===== config.mk =====
export PLATFORM = ihp-sg13g2
export DESIGN_NAME = fft_stage_scheduler
export DESIGN_NICKNAME = d
export VERILOG_FILES = /design/src/rtl/fft_sched_pkg.sv /design/src/rtl/fft_addr_gen.sv /design/src/rtl/fft_stage_scheduler.sv
export SDC_FILE = /design/constraint.sdc
export NUM_CORES = 1
export LEC_CHECK = 0
export ABC_AREA = 1
export BUFFER_PORTS_ARGS = -buffer_cell sg13g2_buf_2
export CAP_MARGIN = 20
export CORE_UTILIZATION = 40
export DETAILED_ROUTE_END_ITERATION = 16
export GPL_TIMING_DRIVEN = 0
export MAX_ROUTING_LAYER = Metal4
export PLACE_DENSITY_LB_ADDON = 0.1
export SYNTH_ARGS = -nofsm -noshare
export SYNTH_HDL_FRONTEND = slang
export SYNTH_SLANG_ARGS = --single-unit

===== constraint.sdc =====
create_clock -name clk -period 1.1 [get_ports clk]
set_input_delay 0.275 -clock clk [delete_from_list [all_inputs] [get_ports clk]]
set_output_delay 0.275 -clock clk [all_outputs]
set_load 0.005 [all_outputs]

===== src/rtl/fft_sched_pkg.sv =====
// Shared types for the FFT stage scheduler: FSM state encoding and the
// per-pair address bundle produced by the address generator.
package fft_sched_pkg;

   localparam int STATE_W    = 3;
   localparam int ADDR_W_MAX = 16;

   typedef enum logic [STATE_W-1:0] {
      IDLE  = 3'd0,
      READ  = 3'd1,
      LATCH = 3'd2,
      ISSUE = 3'd3,
      WAIT  = 3'd4,
      DONE  = 3'd5
   } state_t;

   // Fields are sized for the largest supported transform; users slice them.
   typedef struct packed {
      logic [ADDR_W_MAX-1:0] a;
      logic [ADDR_W_MAX-1:0] b;
      logic [ADDR_W_MAX-1:0] tw;
   } pair_addr_t;

endpackage


===== src/rtl/fft_addr_gen.sv =====
// Stage/pair counters for the in-place DIT FFT walk and the combinational
// operand (a, b) and twiddle addresses for the current pair.
module fft_addr_gen
   import fft_sched_pkg::*;
#(
   parameter int LOG_PTS = 3
) (
   input  logic       clk,
   input  logic       reset,
   input  logic       clear,
   input  logic       advance,
   output pair_addr_t addr,
   output logic       last
);

   logic [LOG_PTS-1:0] s;
   logic [LOG_PTS-2:0] j;
   logic [LOG_PTS-1:0] jx;
   logic [LOG_PTS-1:0] span;
   logic [LOG_PTS-1:0] mask;
   logic [LOG_PTS-1:0] a;
   logic [LOG_PTS-1:0] b;
   logic [LOG_PTS-1:0] shamt;
   logic [LOG_PTS-1:0] twf;

   always_ff @(posedge clk or negedge reset) begin
      if (!reset) begin
         s <= '0;
         j <= '0;
      end else if (clear) begin
         s <= '0;
         j <= '0;
      end else if (advance) begin
         j <= j + (LOG_PTS-1)'(1);
         if (j == '1)
            s <= s + LOG_PTS'(1);
      end
   end

   assign last = (s == LOG_PTS'(LOG_PTS-1)) && (j == '1);

   always_comb begin
      jx    = {1'b0, j};
      span  = LOG_PTS'(1) << s;
      mask  = span - LOG_PTS'(1);
      a     = ((jx >> s) << (s + LOG_PTS'(1))) | (jx & mask);
      b     = a | span;
      shamt = LOG_PTS'(LOG_PTS-1) - s;
      twf   = (jx & mask) << shamt;
      addr    = '0;
      addr.a  = ADDR_W_MAX'(a);
      addr.b  = ADDR_W_MAX'(b);
      addr.tw = ADDR_W_MAX'(twf);
   end

endmodule


===== src/rtl/fft_stage_scheduler.sv =====
// Sequencer driving one shared radix-2 butterfly over an external sample RAM
// and twiddle ROM. Optional cycle counter: FFT_SCHED_CYCLE_COUNT_EN.
//
// Handshakes: a transfer happens on a rising edge where val and rdy are both
// high; a val, once raised, is held with stable payload until that edge.
module fft_stage_scheduler
   import fft_sched_pkg::*;
#(
   parameter int n       = 32,
   parameter int LOG_PTS = 3
) (
   input  logic               clk,
   input  logic               reset,
   input  logic               start_val,
   output logic               start_rdy,
   output logic               done_val,
   input  logic               done_rdy,
   output logic               rd_en,
   output logic [LOG_PTS-1:0] rd_addr_a,
   output logic [LOG_PTS-1:0] rd_addr_b,
   input  logic [n-1:0]       rd_ar,
   input  logic [n-1:0]       rd_ac,
   input  logic [n-1:0]       rd_br,
   input  logic [n-1:0]       rd_bc,
   output logic [LOG_PTS-2:0] tw_addr,
   input  logic [n-1:0]       tw_wr,
   input  logic [n-1:0]       tw_wc,
   output logic               bf_recv_val,
   input  logic               bf_recv_rdy,
   output logic [n-1:0]       bf_ar,
   output logic [n-1:0]       bf_ac,
   output logic [n-1:0]       bf_br,
   output logic [n-1:0]       bf_bc,
   output logic [n-1:0]       bf_wr,
   output logic [n-1:0]       bf_wc,
   input  logic               bf_send_val,
   output logic               bf_send_rdy,
   input  logic [n-1:0]       bf_cr,
   input  logic [n-1:0]       bf_cc,
   input  logic [n-1:0]       bf_dr,
   input  logic [n-1:0]       bf_dc,
   output logic               wr_en,
   output logic [LOG_PTS-1:0] wr_addr_a,
   output logic [LOG_PTS-1:0] wr_addr_b,
   output logic [n-1:0]       wr_ar,
   output logic [n-1:0]       wr_ac,
   output logic [n-1:0]       wr_br,
   output logic [n-1:0]       wr_bc,
`ifdef FFT_SCHED_CYCLE_COUNT_EN
   output logic [31:0]        cycle_count,
`endif
   output logic [STATE_W-1:0] state_dbg
);

   state_t     state;
   pair_addr_t pa;
   logic       last;
   logic       start_acc;
   logic       unused_addr_bits;

   assign start_acc = (state == IDLE) && start_val;
   assign wr_en     = (state == WAIT) && bf_send_val;
   assign state_dbg = state;

   fft_addr_gen #(.LOG_PTS(LOG_PTS)) u_addr_gen (
      .clk     (clk),
      .reset   (reset),
      .clear   (start_acc),
      .advance (wr_en),
      .addr    (pa),
      .last    (last)
   );

   // Address and write-data buses read as zero whenever their strobe is low.
   assign rd_addr_a = rd_en ? pa.a[LOG_PTS-1:0]  : '0;
   assign rd_addr_b = rd_en ? pa.b[LOG_PTS-1:0]  : '0;
   assign tw_addr   = rd_en ? pa.tw[LOG_PTS-2:0] : '0;
   assign wr_ar     = wr_en ? bf_cr : '0;
   assign wr_ac     = wr_en ? bf_cc : '0;
   assign wr_br     = wr_en ? bf_dr : '0;
   assign wr_bc     = wr_en ? bf_dc : '0;

   assign unused_addr_bits = ^{pa.a[ADDR_W_MAX-1:LOG_PTS], pa.b[ADDR_W_MAX-1:LOG_PTS],
                               pa.tw[ADDR_W_MAX-1:LOG_PTS-1]};

   always_ff @(posedge clk or negedge reset) begin
      if (!reset) begin
         state       <= IDLE;
         start_rdy   <= 1'b1;
         done_val    <= 1'b0;
         rd_en       <= 1'b0;
         bf_recv_val <= 1'b0;
         bf_send_rdy <= 1'b0;
         bf_ar       <= '0;
         bf_ac       <= '0;
         bf_br       <= '0;
         bf_bc       <= '0;
         bf_wr       <= '0;
         bf_wc       <= '0;
         wr_addr_a   <= '0;
         wr_addr_b   <= '0;
      end else begin
         case (state)
            IDLE: if (start_val) begin
               start_rdy <= 1'b0;
               rd_en     <= 1'b1;
               state     <= READ;
            end
            READ: begin
               rd_en <= 1'b0;
               state <= LATCH;
            end
            LATCH: begin
               bf_ar       <= rd_ar;
               bf_ac       <= rd_ac;
               bf_br       <= rd_br;
               bf_bc       <= rd_bc;
               bf_wr       <= tw_wr;
               bf_wc       <= tw_wc;
               wr_addr_a   <= pa.a[LOG_PTS-1:0];
               wr_addr_b   <= pa.b[LOG_PTS-1:0];
               bf_recv_val <= 1'b1;
               state       <= ISSUE;
            end
            ISSUE: if (bf_recv_rdy) begin
               bf_recv_val <= 1'b0;
               bf_send_rdy <= 1'b1;
               state       <= WAIT;
            end
            WAIT: if (bf_send_val) begin
               bf_send_rdy <= 1'b0;
               if (last) begin
                  done_val <= 1'b1;
                  state    <= DONE;
               end else begin
                  rd_en <= 1'b1;
                  state <= READ;
               end
            end
            DONE: if (done_rdy) begin
               done_val  <= 1'b0;
               start_rdy <= 1'b1;
               state     <= IDLE;
            end
            default: state <= IDLE;
         endcase
      end
   end

`ifdef FFT_SCHED_CYCLE_COUNT_EN
   always_ff @(posedge clk or negedge reset) begin
      if (!reset)
         cycle_count <= '0;
      else if (start_acc)
         cycle_count <= '0;
      else if ((state != IDLE) && (state != DONE) && (cycle_count != '1))
         cycle_count <= cycle_count + 32'd1;
   end
`endif

endmodule


==> reports/results.ini, run 1 <==
[power_and_ir_drop]
power_leakage_nw=1160
power.internal_mw=27.71
ir_drop_mv=37.30
seqPwrFrac_pct=47.4
powerDensity_mw_per_mm2=1316
p_comb_share_pct=34.7
clkPwrFrac_pct=17.8
power_switching_mw=7.871
p_sw_share_pct=22.12
totalPowerFinal_mw=35.58

[clock_tree]
clock-root-buffer=buf_8
cts_buffers=32
clk_latency_ns=0.30
holdBufCountCts=0
clkSinkCount=211
clock_path_buffers=3
cts_tree=done
h-tree-depth=2
cts.clk_slew.worst_paths_ns=0.03

[sta]
drv_slew=0
fmax_mhz=663.1
hold_viol_final=0
rsz0062_at_grt=yes
setup_violations=305
worstMarginPinSlew_ns=0.2544
final.setup.tns_ns=-61.21
final.setup.worst_slack_ns=-0.4080
drv_fanout=0
final.min_clock_period_ns=1.508
min_period_over_period_pct=137.1
fin_worst_skew_ns=0.008747
slew_headroom_pct=89.85

[grt]
grt_max_degree=9
grt_pass1_wl_um=79140
antenna_found_initial=0
grt_overflow_total=0
grt_usage_pct=17.68
grt_pass1_vias=9062

[outcome]
status=complete, but fails checks
violations=setup timing

[route]
wl_metal2_um=29130
drc=0
route.metal3.wl_um=26580
drtAntennaViolNets=0
vias=8161
dr.pass1.iters=4
drt-initial-drc-count=431
wirelength_um=57610
top_layer=Metal4
vias_per_cell=5.415
wl_per_cell_um=38.23
route.metal4.wl_um=1900

[final_layout]
area_delta_synth_final_pct=62.47
final_common_cell=buf_2
final_cell_mix=buf_2, dfrbpq_1, mux2_1, nor2b_2, buf_16
layout-drive-gt1-share_pct=60.12
finalNetCount=1833
n_antenna_cell=0

[floorplan]
io_pins=669
fp.dieW_um=239.0
fp.dieH_um=239.0
tap_cells=0
core_area_mm2=0.04077
rows=53
die-area_mm2=0.05711
start_util_pct=40.82

[worst_setup_path]
crit_fanout=8
r2r_cells=12
cp-start-kind=register
rr_startpoint=state_dbg[1]
slowest_stage=dfrbpq_2
rr_endpoint=bf_ar[23]
cpPeakStageDelay_ns=0.18
end_kind=output pin
crit_path_cell_trace=nor2_2 > nand3_1 > buf_4 > buf_8 > buf_16 > buf_16 > buf_16 > nor2b_1 > buf_2
path_class=register to output pin
cp.required_ns=0.82
reg2reg_slack_ns=-0.19
critPathCapture=wr_br[18]
crit_arrival_ns=1.23
path_common_cell=buf_16
startpoint=state_dbg[0]

[yosys]
synth_seq_cells=211
ys.flop_type=dfrbpq_1
synthCells=685
yosys_warnings=1
synth_area_per_cell_um2=24.30
synth_cell_types=22
synthesis.area_mm2=0.01664
yosysSeqAreaShare_pct=62.11
synth_fp_nets=1011

[place]
dpl.hpwl_um=48330
port_buffers=668
gp_routability_congestion=0.9896

[run]
drv_cap=0

[hold_path]
hold_class=primary input to register
worstHoldStart=tw_wr[7]

-- power by group through the flow --
stage | sequential [mW] | clock (mW) | combinational, mW
after floorplan | 16.9 | 0 | 5.03
after global placement | 17.0 | 0 | 10.0
after detailed placement | 16.9 | 0 | 10.4
after CTS | 16.9 | 6.37 | 12.2
after global routing | 17.2 | 6.64 | 13.1
final | 16.9 | 6.34 | 12.4
-- repair_timing --
item | CTS | global route
endpoints found under the setup margin | 397 | 347
resized for setup | 190 | 101
cloned | 0 | 0
pin swaps | 4 | 10
setup buffers | 35 | 20
-- how the worst min path moves through the flow --
stage,to,slack (ns),cells past startpoint
3_3_place_gp,done_val,0.28,2
2_1_floorplan,done_val,0.27,2
6_report,bf_wr[7],0.16,2
4_1_cts,bf_br[26],0.14,2
5_1_grt,bf_ar[14],0.13,2
3_5_place_dp,done_val,0.28,2
-- cells by family after synthesis --
family                    Yosys count  synth area share (%)
AOI/OAI and AO/OA                  20                 1.112
xor gates and xnor gates            2                0.1744
buffers and inverters              62                 5.309
DFF                               211                 62.11
muxes                             193                 21.04
and+or+nand+nor                   197                 10.26
-- final cells by class --
cell class / count / area [um^2]
multi-input combinational: 412 / 5748
fill: 1831 / 13730
buffer: 38 / 979.8
sequential: 211 / 10350
clock buffer: 34 / 1433
inverter: 21 / 134.3
timing repair buffer: 791 / 8397
-- registers in the layout, summed over array words and instances, names as in the netlist, 32 cells and up --
name	flops
bf_wc	32
bf_ac	32
bf_ar	32
bf_wr	32
bf_br	32
bf_bc	32
-- Yosys cell counts, drive strengths merged (3+ instances only) --
cell    count  area (um^2)
dfrbpq    211        10340
mux2      193         3502
nor2b     130         1179
buf        41        767.5
nand2      27        199.6
nor2       23        174.2
inv        21        116.1
a21oi      14        127.0
nand3      12        108.9
o21ai       5        45.36
nor3        3        27.22
-- worst max-delay path: cells and delay by family (launching register included) --
kind          cells  cell delay [ns]
simple gates      3             0.19
buf+inv           6             0.53
flops             1             0.18
-- metal layers --
layer / GRT usage (%) / vias up
Metal1: - / 4112
Metal2: 30.47 / 3902
Metal3: 21.03 / 147
Metal5: - / -
Metal4: 0.5740 / 0
-- metrics by stage --
stage                     utilization [%]  instance area [um^2]  hold WS (ns)  setup slack (ns)  cells
final                               66.32                 27040        0.1642           -0.4080   1507
after global routing                66.32                 27040        0.1303           -0.5077   1507
after CTS                           64.79                 26420        0.1389           -0.4303   1492
after detailed placement            56.95                 23220        0.2787           -0.6556   1424
after global placement              55.68                 22700        0.2765            -2.057   1353
after floorplan                         -                 16640        0.2692           0.06367    685
(Power assumes the default switching activity.)
==> run 2: changes to the inputs <==
Settings changed: CTS_CLUSTER_SIZE from default to 8, SYNTH_HIERARCHICAL from default to 1.
Clock period 1.1 ns to 1.9 ns, I/O delays scaled along.
==> reports/results.ini, run 2 <==
[outcome]
status=complete, but fails checks
violations=setup timing

[grt]
grt_pass1_vias=8903
grt_pass1_wl_um=78210
grt_max_degree=11
grt_usage_pct=16.54
grt_overflow_total=0
antenna_found_initial=0

[clock_tree]
cts.clk_slew.worst_paths_ns=0.03
h-tree-depth=2
cts_buffers=32
holdBufCountCts=0
clock_path_buffers=3
clkSinkCount=211
clk_latency_ns=0.30
clock-root-buffer=buf_8
cts_tree=done

[power_and_ir_drop]
seqPwrFrac_pct=49.6
ir_drop_mv=10.74
totalPowerFinal_mw=19.67
power.internal_mw=15.32
power_switching_mw=4.349
p_sw_share_pct=22.11
powerDensity_mw_per_mm2=742.9
clkPwrFrac_pct=18.7
p_comb_share_pct=31.7
power_leakage_nw=1319

[route]
drtAntennaViolNets=0
wl_per_cell_um=37.56
wirelength_um=56640
vias_per_cell=5.342
vias=8055
drt-initial-drc-count=407
drc=0
dr.pass1.iters=4

[sta]
setup_violations=1
drv_slew=0
fmax_mhz=526.0
fin_worst_skew_ns=0.009816
drv_fanout=0
hold_viol_final=0
final.setup.worst_slack_ns=-0.001022
worstMarginPinSlew_ns=0.3006
rsz0062_at_grt=yes
final.min_clock_period_ns=1.901
slew_headroom_pct=88.01
min_period_over_period_pct=100.1

[place]
gp_routability_congestion=0.9135
port_buffers=668
dpl.hpwl_um=48330
place_inst=1436
placedInstanceArea_mm2=0.02421

[floorplan]
rows=55
tap_cells=0
fp.dieH_um=244.8
fp.dieW_um=244.8
io_pins=669
core_area_mm2=0.04351
die-area_mm2=0.05993
start_util_pct=40.47

[final_layout]
finalNetCount=1834
stdcell_count=1508
stdcell_area_mm2=0.02647
multi_input_area_mm2=0.005928
num-fill-cells=2167
final_util_pct=60.85
layout-drive-gt1-share_pct=59.75
ff_latch_area_mm2=0.01034
final_common_cell=buf_2
area_delta_synth_final_pct=50.36
final_cell_mix=buf_2, dfrbpq_1, mux2_1, nor2b_2, buf_1
n_antenna_cell=0

[yosys]
synth_fp_nets=1019
synth_area_per_cell_um2=25.41
synthesis.area_mm2=0.01761
yosys_warnings=4
synthCells=693

[worst_setup_path]
crit_arrival_ns=1.43
end_kind=output pin
path_class=register to output pin
crit_fanout=8
cp-start-kind=register
cp.required_ns=1.42

[run]
drv_cap=0

[hold_path]
hold_class=register to register

==> run 2: changes by cell type in the layout (fill, tap and decap cells not counted), moves of 5 or more <==
cell / previous run / this run
inv_1: 16 / 27
buf_1: 58 / 85
buf_8: 52 / 25
mux2_1: 193 / 198
a21oi_1: 13 / 8
nor2_2: 11 / 5
buf_2: 676 / 681
nor2b_2: 73 / 120
nor2b_1: 57 / 9
buf_4: 15 / 9
buf_16: 62 / 55
==> run 2: area by class of cell <==
class / count / area share, %
buffer: 36 / 3.941
multi-input combinational: 412 / 22.39
timing repair buffer: 785 / 28.46
clock buffer: 34 / 5.414
inverter: 30 / 0.7333
sequential: 211 / 39.07
==> run 2: per-stage QoR <==
step / worst slack, ns / hold slack, ns / TNS (ns)
finish: -0.001022 / 0.2923 / -0.001022
global route: -0.1208 / 0.3154 / -4.805
CTS: -0.04106 / 0.2912 / -0.09047
detailed placement: -0.6362 / 0.2837 / -68.62
global placement: -1.404 / 0.2870 / -284.46
floorplan: 0.4917 / 0.2755 / 0
==> run 2: routing by layer <==
| layer | global-route usage, % | wire length, um | vias up |
|---|---|---|---|
| Metal5 | - | 0 | - |
| Metal4 | 0.3104 | 1401 | 0 |
| Metal3 | 20.40 | 27020 | 126 |
| Metal2 | 27.82 | 28210 | 3806 |
| Metal1 | - | - | 4123 |
==> run 2: final timing paths <==
| kind | to | slack [ns] | start | depth (start not counted) |
|---|---|---|---|---|
| setup / recovery | wr_ac[4] | -0.001 | state_dbg[2] | 11 |
| hold reg to reg | done_val | 0.29 | done_val | 2 |
| setup reg to reg | bf_ac[15] | 0.15 | state_dbg[2] | 12 |
| max in group asynchronous | bf_wc[27] | 0.55 | reset | 5 |
| hold / removal | done_val | 0.29 | done_val | 2 |
| min in group asynchronous | bf_br[20] | 0.56 | reset | 2 |
==> run 2: critical path, cell delays in order (launching register included) <==
cell	delay, ns
dfrbpq_2	0.20
buf_8	0.08
nand3_1	0.11
buf_1	0.10
nor2_2	0.09
inv_4	0.05
buf_16	0.08
buf_16	0.09
buf_16	0.08
buf_16	0.08
nor2b_2	0.08
buf_2	0.10
==> run 2: repair_timing <==
action                                  in CTS  in global routing
endpoints found under the setup margin     218                134
setup buffers                               39                 16
pin swaps                                    3                  3
endpoints found under the hold margin        0                  0
gates resized for setup                     47                 39
==> run 2: power groups by stage <==
| stage | registers [mW] | logic (mW) | clock network [mW] |
|---|---|---|---|
| after floorplan | 9.70 | 3.16 | 0 |
| after global placement | 9.77 | 6.00 | 0 |
| after detailed placement | 9.75 | 6.19 | 0 |
| after CTS | 9.75 | 6.28 | 3.71 |
| after global routing | 9.92 | 6.70 | 3.86 |
| final | 9.75 | 6.24 | 3.68 |
==> run 3: changes to the inputs <==
Settings changed: BUFFER_PORTS_ARGS -buffer_cell sg13g2_buf_2 to -buffer_cell sg13g2_buf_4.
==> reports/results.ini, run 3 (synthesis results as in run 2) <==
[grt]
antenna_found_initial=0
grt_pass1_vias=9080
grt_usage_pct=17.73
grt_max_degree=9
grt_overflow_total=0
grt_pass1_wl_um=83620

[place]
dpl.hpwl_um=51490
placedInstanceArea_mm2=0.02784
dp_slack_ns=-0.6322
port_buffers=668
gp_routability_congestion=0.9244

[worst_setup_path]
cp.required_ns=1.42
reg2reg_slack_ns=0.15
path_class=register to output pin
cp_top_family=buffers and inverters
r2r_cells=12
rr_startpoint=state_dbg[2]
critPathCapture=wr_ac[4]
critPathBufInv=8
cp-start-kind=register
crit_fanout=8
startpoint=state_dbg[2]
path_common_cell=buf_16
crit_path_cell_trace=buf_8 > nand3_1 > buf_1 > nor2_2 > inv_4 > buf_16 > buf_16 > buf_16 > buf_16 > nor2b_2 > buf_8
slowest_stage=dfrbpq_2
crit_arrival_ns=1.45
rr_endpoint=bf_br[3]
crit_cells=11
end_kind=output pin
cpPeakStageDelay_ns=0.19

[hold_path]
hold_class=register to register

[final_layout]
area_delta_synth_final_pct=72.56
final_cell_mix=buf_4, dfrbpq_1, mux2_1, nor2b_2, buf_1
layout-drive-gt1-share_pct=59.93
finalNetCount=1836
stdcell_area_mm2=0.03038
n_antenna_cell=0
final_common_cell=buf_4

[sta]
drv_fanout=0
whs_ns=0.2913
hold_viol_final=0
worstMarginPinSlew_ns=0.3085
setup_violations=5
drv_slew=0
final.setup.worst_slack_ns=-0.02622
rsz0062_at_grt=yes
final.min_clock_period_ns=1.926
fin_worst_skew_ns=0.01552
min_period_over_period_pct=101.4
slew_headroom_pct=87.69
fmax_mhz=519.2

[clock_tree]
clock_path_buffers=3
holdBufCountCts=0
clk_latency_ns=0.30
cts_buffers=32
cts_tree=done
clkSinkCount=211
clock-root-buffer=buf_8
cts.clk_slew.worst_paths_ns=0.03
h-tree-depth=2

[floorplan]
tap_cells=0
rows=55
fp.dieW_um=244.8
io_pins=669
fp.dieH_um=244.8
start_util_pct=40.47
die-area_mm2=0.05993
core_area_mm2=0.04351

[route]
wl_per_cell_um=40.00
wirelength_um=60390
vias=8195
drt-initial-drc-count=337
drtAntennaViolNets=0
vias_per_cell=5.427
drc=0
dr.pass1.iters=4

[run]
drv_cap=0

[outcome]
status=complete, but fails checks
violations=setup timing

[power_and_ir_drop]
ir_drop_mv=10.60
power_leakage_nw=1194
powerDensity_mw_per_mm2=690.7

[run 3: cell types whose count changed in the layout (fill, tap and decap cells not counted), sizes merged]
cell	delta
buf	+2
[run 3: report_power, final]
| part | switching, mW | internal [mW] |
|---|---|---|
| Sequential | 0.813 | 9.04 |
| Clock | 1.28 | 2.40 |
| Combinational | 2.45 | 5.01 |
| Total | 4.54 | 16.4 |
[run 3: per-layer routing]
metal | wire length (um) | part of all wire (%) | GRT usage [%]
Metal5 | 0 | 0 | -
Metal4 | 1093 | 1.8 | 0
Metal3 | 28890 | 48 | 21.95
Metal2 | 30410 | 50 | 30.03
[run 3: worst min-delay path by stage]
| stage | slack, ns | endpoint | depth (start not counted) | start |
|---|---|---|---|---|
| floorplan | 0.28 | bf_recv_val | 2 | bf_recv_val |
| global placement | 0.28 | bf_recv_val | 2 | bf_recv_val |
| detailed placement | 0.28 | bf_recv_val | 2 | bf_recv_val |
| CTS | 0.29 | bf_recv_val | 2 | bf_recv_val |
| global route | 0.31 | bf_recv_val | 2 | bf_recv_val |
| finish | 0.29 | bf_recv_val | 2 | bf_recv_val |
[run 3: through the flow]
stage          setup TNS [ns]  util (%)  instances  total power, mW
3_3_place_gp           -30.73     62.75       1361            16.94
4_1_cts              -0.05818     68.15       1494            20.99
2_1_floorplan               0         -        693            12.86
6_report             -0.06645     69.83       1510            20.99
3_5_place_dp           -69.04     63.99       1435            17.20
5_1_grt                -3.261     69.83       1510            21.82
[run 3: layout make-up]
cell class	count	area (um^2)
inverter	30	194.1
timing repair buffer	786	11390
multi-input combinational	412	5933
buffer	37	1089
fill	1879	13130
sequential	211	10340
clock buffer	34	1433
[run 3: worst min-delay path, stage by stage (launching register included)]
cell      delay, ns
dfrbpq_1       0.18
o21ai_1        0.04
nand2_1        0.04
[run 3: repair_timing]
item / CTS / global route
setup buffers: 30 / 24
hold endpoints to repair: 0 / 0
pin swaps: 4 / 2
setup endpoints to repair: 216 / 172
gates resized for setup: 46 / 63
